### src/rtl/perf_monitor_if.sv
`default_nettype none
// ============================================================================
// Module      : perf_monitor_if
// Description : Event-strobe inputs and counter outputs of perf_monitor.
// Revision    : 1.0 - initial release
// ============================================================================
interface perf_monitor_if #(
    parameter int CYCLE_W  = 32,
    parameter int INSN_W   = 32,
    parameter int RETIRE_W = 3,
    parameter int NUM_EVT  = 4,
    parameter int EVT_W    = 16
);
    logic                     halt;
    logic [RETIRE_W-1:0]      retire;
    logic [NUM_EVT-1:0]       evt;
    logic                     freeze;
    logic                     clear;
    logic [CYCLE_W-1:0]       cycle;
    logic [INSN_W-1:0]        insn_count;
    logic [NUM_EVT*EVT_W-1:0] evt_counts;
    logic [1:0]               state;
    logic                     done;
    logic                     timeout;
    logic                     ovf;

    modport master (
        output halt, retire, evt, freeze, clear,
        input  cycle, insn_count, evt_counts, state, done, timeout, ovf
    );

    modport slave (
        input  halt, retire, evt, freeze, clear,
        output cycle, insn_count, evt_counts, state, done, timeout, ovf
    );
endinterface
`default_nettype wire

### src/rtl/perf_monitor.sv
`default_nettype none
// ============================================================================
// Module      : perf_monitor
// Description : Saturating cycle / retired-instruction / event counters with
//               halt and cycle-limit termination.
// Revision    : 1.0 - initial release
// ============================================================================
module perf_monitor #(
    parameter int CYCLE_W    = 32,
    parameter int INSN_W     = 32,
    parameter int RETIRE_W   = 3,
    parameter int NUM_EVT    = 4,
    parameter int EVT_W      = 16,
    parameter int MAX_CYCLES = 100000
) (
    input  wire logic     clk,
    input  wire logic     reset,
    perf_monitor_if.slave bus
);
    typedef enum logic [1:0] {
        S_RUN     = 2'd0,
        S_HALTED  = 2'd1,
        S_TIMEOUT = 2'd2
    } state_t;

    localparam logic [CYCLE_W:0] c_max_cycles = (CYCLE_W+1)'(MAX_CYCLES);
    localparam bit               c_limit_en   = (MAX_CYCLES != 0);

    state_t                         r_state;
    logic [CYCLE_W-1:0]             r_cycle;
    logic [INSN_W-1:0]              r_insn;
    logic [NUM_EVT-1:0][EVT_W-1:0]  r_evt;
    logic                           r_done;
    logic                           r_timeout;
    logic                           r_ovf;

    logic                           w_count;
    logic [CYCLE_W:0]               w_cycle_sum;
    logic [CYCLE_W-1:0]             w_cycle_next;
    logic                           w_limit;
    logic [INSN_W:0]                w_insn_sum;
    logic [INSN_W-1:0]              w_insn_next;
    logic [NUM_EVT-1:0][EVT_W-1:0]  w_evt_next;
    logic [NUM_EVT-1:0]             w_evt_ovf;
    logic                           w_ovf_any;

    assign w_count = (r_state == S_RUN) && !bus.freeze;

    // One extra carry bit on each adder flags the edge that would exceed all-ones.
    assign w_cycle_sum  = {1'b0, r_cycle} + (CYCLE_W+1)'(1);
    assign w_cycle_next = w_cycle_sum[CYCLE_W] ? {CYCLE_W{1'b1}} : w_cycle_sum[CYCLE_W-1:0];
    assign w_limit      = c_limit_en && (w_cycle_sum == c_max_cycles);

    assign w_insn_sum  = {1'b0, r_insn} + {{(INSN_W+1-RETIRE_W){1'b0}}, bus.retire};
    assign w_insn_next = w_insn_sum[INSN_W] ? {INSN_W{1'b1}} : w_insn_sum[INSN_W-1:0];

    generate
        for (genvar i = 0; i < NUM_EVT; i++) begin : g_evt
            logic [EVT_W:0] w_sum;
            assign w_sum         = {1'b0, r_evt[i]} + {{EVT_W{1'b0}}, bus.evt[i]};
            assign w_evt_next[i] = w_sum[EVT_W] ? {EVT_W{1'b1}} : w_sum[EVT_W-1:0];
            assign w_evt_ovf[i]  = w_sum[EVT_W];
        end
    endgenerate

    assign w_ovf_any = w_cycle_sum[CYCLE_W] | w_insn_sum[INSN_W] | (|w_evt_ovf);

    always_ff @(posedge clk or posedge reset) begin
        if (reset) begin
            r_state   <= S_RUN;
            r_cycle   <= '0;
            r_insn    <= '0;
            r_evt     <= '0;
            r_done    <= 1'b0;
            r_timeout <= 1'b0;
            r_ovf     <= 1'b0;
        end else if (bus.clear) begin
            r_state   <= S_RUN;
            r_cycle   <= '0;
            r_insn    <= '0;
            r_evt     <= '0;
            r_done    <= 1'b0;
            r_timeout <= 1'b0;
            r_ovf     <= 1'b0;
        end else if (r_state == S_RUN) begin
            if (w_count) begin
                r_cycle <= w_cycle_next;
                r_insn  <= w_insn_next;
                r_evt   <= w_evt_next;
                if (w_ovf_any) begin
                    r_ovf <= 1'b1;
                end
            end
            // Halt outranks the cycle limit when both land on the same edge.
            if (bus.halt) begin
                r_state <= S_HALTED;
                r_done  <= 1'b1;
            end else if (w_count && w_limit) begin
                r_state   <= S_TIMEOUT;
                r_done    <= 1'b1;
                r_timeout <= 1'b1;
            end
        end
    end

    assign bus.cycle      = r_cycle;
    assign bus.insn_count = r_insn;
    assign bus.evt_counts = r_evt;
    assign bus.state      = r_state;
    assign bus.done       = r_done;
    assign bus.timeout    = r_timeout;
    assign bus.ovf        = r_ovf;
endmodule
`default_nettype wire

### src/flat_wrapper.sv
// flat-port wrapper written by rule: the top's interface ports become plain ports
module perf_monitor_flat 
#(
    parameter int CYCLE_W    = 32,
    parameter int INSN_W     = 32,
    parameter int RETIRE_W   = 3,
    parameter int NUM_EVT    = 4,
    parameter int EVT_W      = 16,
    parameter int MAX_CYCLES = 100000
)
  (clk, reset, bus_halt, bus_retire, bus_evt, bus_freeze, bus_clear, bus_cycle, bus_insn_count, bus_evt_counts, bus_state, bus_done, bus_timeout, bus_ovf);
  perf_monitor_if #(.CYCLE_W(CYCLE_W), .INSN_W(INSN_W), .RETIRE_W(RETIRE_W), .NUM_EVT(NUM_EVT), .EVT_W(EVT_W)) bus_i ();
  input  wire logic clk;
  input  wire logic reset;
  input wire logic [$bits(bus_i.halt)-1:0] bus_halt;
  input wire logic [$bits(bus_i.retire)-1:0] bus_retire;
  input wire logic [$bits(bus_i.evt)-1:0] bus_evt;
  input wire logic [$bits(bus_i.freeze)-1:0] bus_freeze;
  input wire logic [$bits(bus_i.clear)-1:0] bus_clear;
  output wire logic [$bits(bus_i.cycle)-1:0] bus_cycle;
  output wire logic [$bits(bus_i.insn_count)-1:0] bus_insn_count;
  output wire logic [$bits(bus_i.evt_counts)-1:0] bus_evt_counts;
  output wire logic [$bits(bus_i.state)-1:0] bus_state;
  output wire logic [$bits(bus_i.done)-1:0] bus_done;
  output wire logic [$bits(bus_i.timeout)-1:0] bus_timeout;
  output wire logic [$bits(bus_i.ovf)-1:0] bus_ovf;
  assign bus_i.halt = bus_halt;
  assign bus_i.retire = bus_retire;
  assign bus_i.evt = bus_evt;
  assign bus_i.freeze = bus_freeze;
  assign bus_i.clear = bus_clear;
  assign bus_cycle = bus_i.cycle;
  assign bus_insn_count = bus_i.insn_count;
  assign bus_evt_counts = bus_i.evt_counts;
  assign bus_state = bus_i.state;
  assign bus_done = bus_i.done;
  assign bus_timeout = bus_i.timeout;
  assign bus_ovf = bus_i.ovf;
  perf_monitor #(.CYCLE_W(CYCLE_W), .INSN_W(INSN_W), .RETIRE_W(RETIRE_W), .NUM_EVT(NUM_EVT), .EVT_W(EVT_W), .MAX_CYCLES(MAX_CYCLES)) u_core (.clk(clk), .reset(reset), .bus(bus_i));
endmodule
### config.mk
export PLATFORM = asap7
export DESIGN_NAME = perf_monitor_flat
export DESIGN_NICKNAME = d
export VERILOG_FILES = /design/src/rtl/perf_monitor_if.sv /design/src/rtl/perf_monitor.sv /design/src/flat_wrapper.sv
export SDC_FILE = /design/constraint.sdc
export NUM_CORES = 1
export LEC_CHECK = 0
export BUFFER_PORTS_ARGS = -buffer_cell BUFx2_ASAP7_75t_R
export CAP_MARGIN = 20
export CORE_MARGIN = 1.5
export CORE_UTILIZATION = 50
export CORNER = BC
export DETAILED_ROUTE_END_ITERATION = 8
export PLACE_DENSITY = 0.81
export SLEW_MARGIN = 15
export SYNTH_ARGS = -nofsm -noshare
export SYNTH_HDL_FRONTEND = slang
export SYNTH_SLANG_ARGS = --single-unit
### constraint.sdc
# times in ps, capacitances in fF
create_clock -name clk -period 400 [get_ports clk]
set_input_delay 0 -clock clk [delete_from_list [all_inputs] [get_ports clk]]
set_output_delay 0 -clock clk [all_outputs]
set_load 1 [all_outputs]
==> results by group, run 1 <==
Synthesis
  • Gate Count Post-Synth: 938
  • Yosys Warn Count: 1
  • Yosys reg bits: 133
  • Top cells by count, synth: INVx1, DFFASRHQNx1, OR3x1, OR4x1, AO21x1
  • Area contributors post-synth: DFFASRHQNx1, INVx1, OR3x1
  • Yosys top cell by area: DFFASRHQNx1
  • Async SR Flop Fraction: 1.00
  • Dominant synthesized flop cell: DFFASRHQNx1
  • Yosys cell types: 39
  • Post-synthesis sequential area ratio: 0.410
  • Count leader, synth: INVx1
  • Mapped Area: 123 um^2
  • Area share of the largest cell type after synthesis: 0.410
  • Avg Inst Size Synth: 0.131 um^2

CTS
  • Max clock buf depth: 2
  • Worst skew pair latency: about 65 ps
  • H-tree depth: 4
  • Clock slew at reported path FFs: ~12 ps
  • CTS Root Buffer Type: BUFx4
  • # clock sinks: 133
  • Cts bufs inserted: 17
  • TritonCTS clock tree: built

Placement
  • Place WS: 72.8 ps
  • Hpwl dp: 2140 um
  • RePlAce Congestion: 0.586
  • Dpl cell area: 140 um^2
  • Port bufs: 144

Power
  • Static leakage: 0.0746 uW
  • PD cells: 6100 mW/mm^2
  • Maximum vdd drop: 2.80 mV

Worst hold path
  • Worst min path class: in -> reg
  • Critical hold path startpoint: bus_evt[0]
  • Hold Crit Depth: 7
  • Hold Path End: u_core.bus.evt_counts[1]

Layout
  • Design Area, Final: 148 um^2
  • Ant diodes: 0
  • Final nets: 1244
  • Area Growth Syn to Fin: 20.0%
  • Share of layout cells above drive strength 1: 0.284

Job
  • Number of max-cap violations: 0

Drt
  • Total Routed Length: approximately 3100 um
  • Post-route ant nets: 0
  • DR vias: 10.5k
  • Vias per cell: 7.70
  • Wire per inst: between 2 and 2.5 um
  • DR DRC count: 0
  • 1st-iter DRT viols: around 320
  • DRT Pass-1 Iters: 4

STA
  • Hold slack: 2.55 ps
  • TNS Setup: 0 ps
  • Max-slew violation count: 0
  • Slew @ Worst Pin: 177 ps
  • Final Skew: between 6 and 7 ps
  • Setup ws final: 53.0 ps
  • Fin crit share: 0.867
  • Final Hold Viols: 0
  • Final setup fails: 0
  • RSZ-0062 raised after global routing: no
  • Rel. slew slack: 0.447
  • Final min period: ~350 ps
  • Fmax: 2880 MHz

Floorplan
  • Die X: between 15 and 20 um
  • Die height: 18.7 um
  • DIE AREA: 349 um^2
  • FP Rows: 57
  • Initial Util: 0.511
  • IO Pins: 145
  • Core Region: 241 um^2

GRT
  • Pin count of the biggest net entering global routing: 54
  • GR peak layer: M2
  • Global-route wire length before repair: roughly 4800 um
  • M2 usage: 0.248
  • GR M4 Demand/Resource: 0.0269
  • Vias in the first global route: 9299
  • Global Route Usage Sum: 0.105
  • Total congestion overflow: 0
  • GRT M3 Usage: 0.212

Run status
  • Outcome: complete, no violations

Critical path
  • Critical path launch point type: flip-flop
  • Reg2reg start: u_core.bus.cycle[9]
  • Crit path capture type: flip-flop
  • Largest fanout on the critical path: 10
  • FF-to-FF End: u_core.bus.timeout
  • Critical Path AT: 395 ps
  • Reg2Reg Depth: 8
  • Worst reg-to-reg setup slack: around 53 ps
  • WS Path Type: reg -> reg
  • CP Data Required Time: 448 ps
worst max path at each step:
stage                                to                 from  slack (ps)
floorplan           u_core.bus.state[1]  u_core.bus.cycle[9]         110
global placement    u_core.bus.state[1]  u_core.bus.cycle[9]          78
detailed placement  u_core.bus.state[1]  u_core.bus.cycle[9]          73
CTS                  u_core.bus.timeout  u_core.bus.cycle[9]          57
global route         u_core.bus.timeout  u_core.bus.cycle[9]          46
finish               u_core.bus.timeout  u_core.bus.cycle[9]          53
cell type report:
| class | instances | area [um^2] |
|---|---|---|
| timing repair buffer | 196 | 14.8 |
| tap | 114 | 3.32 |
| clock inverter | 13 | 1.18 |
| sequential | 133 | 50.4 |
| multi-input combinational | 574 | 60.7 |
| fill | 1358 | 93.4 |
| tie | 133 | 5.82 |
| inverter | 176 | 7.73 |
| clock buffer | 19 | 3.67 |
critical path, stage by stage (launching register included):
cell	delay (ps)
DFFASRHQNx1	63
OR5x1	57
OR4x1	58
OR3x1	36
AND2x2	20
OR5x1	31
OR5x1	37
AOI21x1	10
BUFx2	17
timing repair:
action	4_1_cts	5_1_grt
resized for setup	0	0
hold buffers	39	2
endpoints found under the hold margin	127	2
setup buffers	0	0
power breakdown:
group          switching (uW)  internal, uW
Sequential               5.23           280
Combinational            71.3          31.5
Clock                     235           277
Total                     311           589
sequential cells by signal, indices dropped and copies added, names as in the netlist:
register,count
u_core.bus.ovf,1
u_core.bus.cycle,32
u_core.bus.evt_counts,64
u_core.bus.insn_count,32
u_core.bus.done,1
u_core.bus.timeout,1
u_core.bus.state,2
cells in the final DEF, fill, tap and decap left out, drive strengths merged, types with 5 or more instances in the layout:
master / count
BUF: 215
INV: 189
DFFASRHQN: 133
TIEHI: 133
OR3: 86
OR4: 62
AO21: 60
OAI21: 40
NOR2: 34
OR5: 34
NAND2: 31
OR2: 30
OA211: 29
OA21: 28
AND3: 19
AND2: 18
AO221: 17
AO32: 17
AOI21: 15
XNOR2: 13
AO22: 11
NOR3: 7
AOI221: 5
per-layer routing:
| layer | share of wire | wire length (um) |
|---|---|---|
| M7 | 0 | 0 |
| M6 | 0 | 0 |
| M5 | 0.032 | 97 |
| M4 | 0.13 | 395 |
| M3 | 0.49 | 1510 |
| M2 | 0.35 | 1070 |
kinds of logic after synthesis:
| family | after synthesis | synth area share |
|---|---|---|
| AO/OA/AOI/OAI | 235 | 0.222 |
| XOR/XNOR | 13 | 0.0172 |
| adder cells (fa/ha/maj) | 1 | 0.00166 |
| buffers and inverters | 230 | 0.0966 |
| flip-flops | 133 | 0.410 |
| other | 1 | 0.000355 |
| AND/OR/NAND/NOR | 325 | 0.252 |
per-stage QoR:
step / utilization / total power [uW] / instances
final: 0.613 / 900 / 1358
after global routing: 0.613 / 924 / 1358
after CTS: 0.612 / 900 / 1356
after detailed placement: 0.580 / 385 / 1285
after global placement: 0.579 / 383 / 1284
after floorplan: - / 367 / 1070
Note: power is estimated with default switching activity, not from simulation.
==> run 2, diff against run 1 <==
--- a/config.mk
+++ b/config.mk
@@ -7,11 +7,13 @@
 export LEC_CHECK = 0
 export BUFFER_PORTS_ARGS = -buffer_cell BUFx2_ASAP7_75t_R
 export CAP_MARGIN = 20
+export CELL_PAD_IN_SITES_DETAIL_PLACEMENT = 1
+export CELL_PAD_IN_SITES_GLOBAL_PLACEMENT = 2
 export CORE_MARGIN = 1.5
-export CORE_UTILIZATION = 50
+export CORE_UTILIZATION = 38
 export CORNER = BC
 export DETAILED_ROUTE_END_ITERATION = 8
-export PLACE_DENSITY = 0.81
+export PLACE_DENSITY = 0.9
 export SLEW_MARGIN = 15
 export SYNTH_ARGS = -nofsm -noshare
 export SYNTH_HDL_FRONTEND = slang
==> run 2 against run 1 <==
Sequential share of layout area shrank 0.33 points; highest routed layer unchanged; non-clock buffer count up 6; cell area grew 0.98%; setup slack got worse by 3.6 ps; power grew 3.9%; hold slack better by 1.4 ps; final cell count grew 1.8%; sequential power about the same; routed wire length rose by 12%; core utilization fell by 15 points; first-iteration DRC count rose by 11%; combinational power barely moved; critical path type unchanged.
==> results by group, run 2 (same netlist as run 1, synthesis figures left out) <==
Run status
  • Outcome: complete, no violations

Placement
  • Port bufs: 144 (unchanged)
  • Place WS: 70.6 ps (-2.25 ps)
  • Hpwl dp: 2410 um (+13%)
  • RePlAce Congestion: 0.575 (-1.8%)
  • Dpl cell area: 141 um^2 (+0.53%)

STA
  • Final Hold Viols: 0 (unchanged)
  • RSZ-0062 raised after global routing: no
  • Fmax: 2850 MHz (-1.0%)
  • Slew @ Worst Pin: 128 ps (-49.4 ps)
  • Final Skew: 4.72 ps (-2.14 ps)
  • TNS Setup: 0 ps (unchanged)
  • Max-slew violation count: 0 (unchanged)
  • Final setup fails: 0 (unchanged)
  • Final min period: 351 ps (+3.59 ps)
  • Fin crit share: 0.876 (+0.00898)
  • Setup ws final: 49.5 ps (-3.59 ps)
  • Rel. slew slack: 0.601 (+0.154)

Drt
  • DR vias: 10.3k (-1.4%)
  • Total Routed Length: 3440 um (+12%)
  • Wire per inst: 2.49 um (+9.8%)
  • DR DRC count: 0 (unchanged)
  • Post-route ant nets: 0 (unchanged)
  • 1st-iter DRT viols: 351 (+11%)
  • DRT Pass-1 Iters: 4 (unchanged)
  • Vias per cell: 7.46 (-3.1%)

CTS
  • Worst skew pair latency: 64 ps (about the same)
  • Cts bufs inserted: 17 (unchanged)
  • H-tree depth: 4 (unchanged)
  • CTS resizes: 0 (unchanged)
  • Clock slew at reported path FFs: 12 ps (about the same)
  • # clock sinks: 133 (unchanged)
  • CTS Root Buffer Type: BUFx4
  • Max clock buf depth: 2 (unchanged)
  • TritonCTS clock tree: built

Floorplan
  • FP Rows: 66 (+16%)
  • Core Region: 320 um^2 (+33%)
  • DIE AREA: 441 um^2 (+26%)
  • Initial Util: 0.384 (-0.127)
  • Die height: 21.0 um (+12%)
  • Die X: 21.0 um (+12%)
  • IO Pins: 145 (unchanged)

Power
  • Static leakage: 0.0755 uW (+1.2%)
  • Sequential share of power: 0.305 (-0.012)
  • Maximum vdd drop: 2.62 mV (-6.5%)
  • Switching portion of total power: 0.325 (-0.0205)
  • Switch Pwr: 304 uW (-2.2%)
  • PD cells: 6270 mW/mm^2 (+2.9%)
  • Pwr Total: 935 uW (+3.9%)
  • Logic pwr share: 0.114 (about the same)
  • Clock power share: 0.581 (+0.013)
  • Int Pwr: 631 uW (+7.2%)

Layout
  • Most frequent cells in the layout: BUFx2, INVx1, DFFASRHQNx1, TIEHIx1, OR3x1
  • Area Growth Syn to Fin: 21.2%
  • Design Area, Final: 149 um^2 (+0.98%)
  • Share of layout cells above drive strength 1: 0.288 (+0.00424)
  • Most common cell after layout, fill and taps aside: BUFx2
  • Max reg flops: 64 (unchanged)
  • Final nets: 1250 (+0.48%)
  • Ant diodes: 0 (unchanged)

GRT
  • Global-route wire length before repair: 5290 um (+11%)
  • Global Route Usage Sum: 0.0945 (-0.0105)
  • Pin count of the biggest net entering global routing: 47 (-13%)
  • Total congestion overflow: 0 (unchanged)
  • Vias in the first global route: 9668 (+4.0%)

Critical path
  • Crit path capture type: flip-flop
  • Critical path launch point type: flip-flop
  • Reg2Reg Depth: 8 (unchanged)
  • WS Path Type: reg -> reg
  • Critical Path AT: 399 ps (+4 ps)
  • Largest fanout on the critical path: 10 (unchanged)
  • CP Data Required Time: 449 ps (about the same)

Worst hold path
  • Hold Crit Depth: 4 (-3)
  • Worst min path class: in -> reg

Job
  • Number of max-cap violations: 0 (unchanged)
## run 2: cell count changes in the layout (fill, tap and decap cells not counted), sizes merged
cell and change:
BUF +10, INV -4
## run 2: worst max-delay path: stages, from the launching register on
cell	delay, ps
DFFASRHQNx1	64
OR5x1	57
OR4x1	58
OR3x1	37
AND2x2	21
OR5x1	31
OR5x1	38
AOI21x1	11
BUFx2	17
## run 2: area by class of cell
cell class,count,area (um^2)
clock buffers,23,4.39
clock inverters,9,0.802
fillers,2217,171
inverters,176,7.74
multi-input cells,574,60.7
flip-flops and latches,133,50.4
well taps,132,3.85
tie cells,133,5.82
repair buffers,202,15.4
## run 2: path summary, 6_finish.rpt
path | start | endpoint | slack [ps]
max in group asynchronous | reset | u_core.bus.evt_counts[29] | 321
max reg2reg | u_core.bus.cycle[9] | u_core.bus.timeout | 49
max | u_core.bus.cycle[9] | u_core.bus.timeout | 49
min | bus_clear | u_core.bus.evt_counts[31] | 4
min in group asynchronous | reset | u_core.bus.evt_counts[33] | 5
min reg2reg | u_core.bus.insn_count[13] | u_core.bus.insn_count[13] | 41
## run 2: through the flow
step	instances	hold slack [ps]	utilization
floorplan	1070	5.59	-
global placement	1302	23.6	0.437
detailed placement	1304	15.7	0.439
CTS	1382	0.446	0.465
global route	1382	1.85	0.465
finish	1382	3.96	0.465
## run 2: power groups by stage
stage / registers [uW] / clock network [uW] / logic, uW
global placement: 292 / 0 / 92.1
detailed placement: 292 / 0 / 95.4
finish: 286 / 543 / 106
CTS: 286 / 551 / 106
global route: 286 / 565 / 113
floorplan: 292 / 0 / 74.8
## run 2: repair_timing
action                                  4_1_cts  5_1_grt
setup buffers                                 0        0
endpoints found under the setup margin        0        0
hold buffers                                 46        0
hold endpoints to repair                    159        0
## run 2: routing by layer
layer  track usage  vias up  wire [um]
M3           0.195      596       1710
M7               0        -          0
M5          0.0186        0         79
M6               0        0          0
M4          0.0251      102        295
M1               -     3767          -
M2           0.221     5851       1350
==> run 3, diff against run 2 <==
--- a/config.mk
+++ b/config.mk
@@ -14,7 +14,8 @@
 export CORNER = BC
 export DETAILED_ROUTE_END_ITERATION = 8
 export PLACE_DENSITY = 0.9
-export SLEW_MARGIN = 15
+export REMOVE_ABC_BUFFERS = 1
+export SLEW_MARGIN = 20
 export SYNTH_ARGS = -nofsm -noshare
 export SYNTH_HDL_FRONTEND = slang
 export SYNTH_SLANG_ARGS = --single-unit
==> run 3 against run 2 <==
Maximum frequency down 0.89%; non-clock buffer count down 2; highest routed layer unchanged; hold slack got worse by 1.3 ps; sequential power about the same; cell area decreased by 0.21%; first-iteration DRC count fell by 19%; die area unchanged; routed wire length is 0.96% higher; combinational power barely moved; critical path depth unchanged.
==> results by group, run 3 (same netlist as run 1, synthesis figures left out) <==
STA
  • Slew @ Worst Pin: 135 ps (+7.78 ps)
  • Rel. slew slack: 0.577 (-0.0243)
  • TNS Setup: 0 ps (unchanged)
  • Final setup fails: 0 (unchanged)
  • Final Skew: 5.05 ps (+0.328 ps)
  • Fin crit share: 0.884 (+0.00788)
  • RSZ-0062 raised after global routing: no
  • Final Hold Viols: 0 (unchanged)
  • Fmax: 2830 MHz (-0.89%)
  • Final min period: 354 ps (+3.15 ps)
  • Hold slack: 2.62 ps (-1.34 ps)
  • Max-slew violation count: 0 (unchanged)

Power
  • Static leakage: 0.0752 uW (-0.40%)
  • Clock power share: 0.576 (-0.005)
  • Switch Pwr: 305 uW (+0.11%)
  • Maximum vdd drop: 2.66 mV (+1.5%)
  • Logic pwr share: 0.115 (about the same)
  • Sequential share of power: 0.309 (+0.004)
  • PD cells: 6220 mW/mm^2 (-0.94%)
  • Switching portion of total power: 0.329 (+0.00413)
  • Int Pwr: 620 uW (-1.8%)

GRT
  • Pin count of the biggest net entering global routing: 47 (unchanged)
  • M2 usage: 0.213 (-0.00765)
  • GR M4 Demand/Resource: 0.0282 (+0.00311)
  • GR peak layer: M2
  • Global-route wire length before repair: 5270 um (-0.43%)
  • Total congestion overflow: 0 (unchanged)
  • GRT M3 Usage: 0.201 (+0.00621)
  • Vias in the first global route: 9697 (+0.30%)
  • Global Route Usage Sum: 0.0944 (-0.0000951)

Floorplan
  • DIE AREA: 441 um^2 (unchanged)
  • Die height: 21.0 um (unchanged)
  • Core Region: 320 um^2 (unchanged)
  • FP Rows: 66 (unchanged)
  • Initial Util: 0.384 (unchanged)
  • Die X: 21.0 um (unchanged)
  • IO Pins: 145 (unchanged)

Drt
  • Wire per inst: 2.52 um (+1.2%)
  • DR vias: 10.4k (+0.87%)
  • Total Routed Length: 3470 um (+0.96%)
  • Vias per cell: 7.55 (+1.1%)
  • 1st-iter DRT viols: 284 (-19%)
  • Post-route ant nets: 0 (unchanged)
  • DR DRC count: 0 (unchanged)
  • DRT Pass-1 Iters: 4 (unchanged)

Layout
  • Design Area, Final: 149 um^2 (-0.21%)
  • Most frequent cells in the layout: BUFx2, INVx1, DFFASRHQNx1, TIEHIx1, OR3x1
  • Share of layout cells above drive strength 1: 0.286 (-0.00171)
  • Max reg flops: 64 (unchanged)
  • Most common cell after layout, fill and taps aside: BUFx2
  • Area occupied by multi-input gates: 60.7 um^2 (unchanged)
  • Fillers: 2208 (-0.41%)
  • Area Growth Syn to Fin: 20.9%
  • FF+latch area: 50.4 um^2 (unchanged)
  • Finished Layout Cells: 1379 (-0.22%)
  • Ant diodes: 0 (unchanged)
  • Final Core Density: 0.464 (-0.000956)
  • Final nets: 1248 (-0.16%)

CTS
  • Clock slew at reported path FFs: 13 ps (about the same)
  • Cts bufs inserted: 17 (unchanged)
  • Worst skew pair latency: 65 ps (about the same)
  • CTS Root Buffer Type: BUFx4
  • H-tree depth: 4 (unchanged)
  • Max clock buf depth: 2 (unchanged)
  • TritonCTS clock tree: built
  • # clock sinks: 133 (unchanged)
  • CTS resizes: 0 (unchanged)

Critical path
  • CP Data Required Time: 448 ps (about the same)
  • Cells along the critical path: OR5x2 -> OR4x1 -> OR3x1 -> AND2x2 -> OR5x1 -> OR5x1 -> AOI21x1 -> BUFx2
  • Largest fanout on the critical path: 16 (+6)
  • Critical Path Max Stage Delay: 61 ps (-3 ps)
  • Worst path slowest cell: OR5x2
  • Most used cell, CP: OR5x1
  • WS Path Type: reg -> reg
  • Crit path capture type: flip-flop
  • Critical Path AT: 401 ps (+2 ps)
  • Critical path launch point type: flip-flop

Run status
  • Outcome: complete, no violations

Placement
  • RePlAce Congestion: 0.560 (-2.6%)
  • Port bufs: 144 (unchanged)
  • Hpwl dp: 2430 um (+0.80%)
  • Dpl cell area: 141 um^2 (unchanged)
  • Inst Count DP: 1304 (unchanged)

Worst hold path
  • Worst min path class: in -> reg

Job
  • Number of max-cap violations: 0 (unchanged)
run 3: cell count changes in the layout (fill, tap and decap cells not counted):
| cell | change |
|---|---|
| INVx3 | +2 |
| BUFx12 | -1 |
| BUFx2 | -4 |
| INVx5 | -1 |
| BUFx8 | +1 |
run 3: final cells by class:
| class | instances | area share |
|---|---|---|
| Tie cell | 133 | 0.0391 |
| Sequential cell | 133 | 0.339 |
| Inverter | 176 | 0.0520 |
| Clock buffer | 21 | 0.0281 |
| Tap cell | 132 | 0.0259 |
| Timing Repair Buffer | 200 | 0.102 |
| Clock inverter | 10 | 0.00568 |
| Multi-Input combinational cell | 574 | 0.408 |
run 3: final timing paths:
check	slack (ps)	endpoint	depth (start not counted)	from
worst max-delay path	46	u_core.bus.state[1]	8	u_core.bus.cycle[0]
worst min-delay path	3	u_core.bus.insn_count[24]	5	bus_clear
worst max register to register	46	u_core.bus.state[1]	8	u_core.bus.cycle[0]
worst min register to register	41	u_core.bus.insn_count[13]	1	u_core.bus.insn_count[13]
max in group asynchronous	291	u_core.bus.done	9	reset
min in group asynchronous	13	u_core.bus.evt_counts[50]	7	reset
run 3: timing repair:
item | in CTS | in global routing
hold buffers | 44 | 0
endpoints found under the hold margin | 158 | 0
setup buffers | 0 | 0
run 3: worst max-delay path: cells and delay by family, from the launching register on:
family	cells	cell delay (ps)
and+or+nand+nor	6	244
DFF	1	56
buffers and inverters	1	17
AOI/OAI and AO/OA	1	11
run 3: power groups by stage:
stage / logic, uW / clock network [uW] / registers, uW
final: 107 / 532 / 286
after global routing: 113 / 553 / 286
after CTS: 107 / 537 / 286
after detailed placement: 95.9 / 0 / 292
after global placement: 92.6 / 0 / 292
after floorplan: 64.4 / 0 / 292
run 3: metal layers:
layer  up-vias  wire length, um
M1        3762                -
M2        5952             1340
M3         602             1760
M4          90              308
M5           0               65
M6           0                0
M7           -                0
run 3: metrics by stage:
| stage | power (uW) | setup WS, ps |
|---|---|---|
| global placement | 385 | 75.2 |
| CTS | 930 | 52.6 |
| detailed placement | 388 | 69.1 |
| global route | 952 | 39.3 |
| finish | 925 | 46.3 |
| floorplan | 356 | 67.5 |
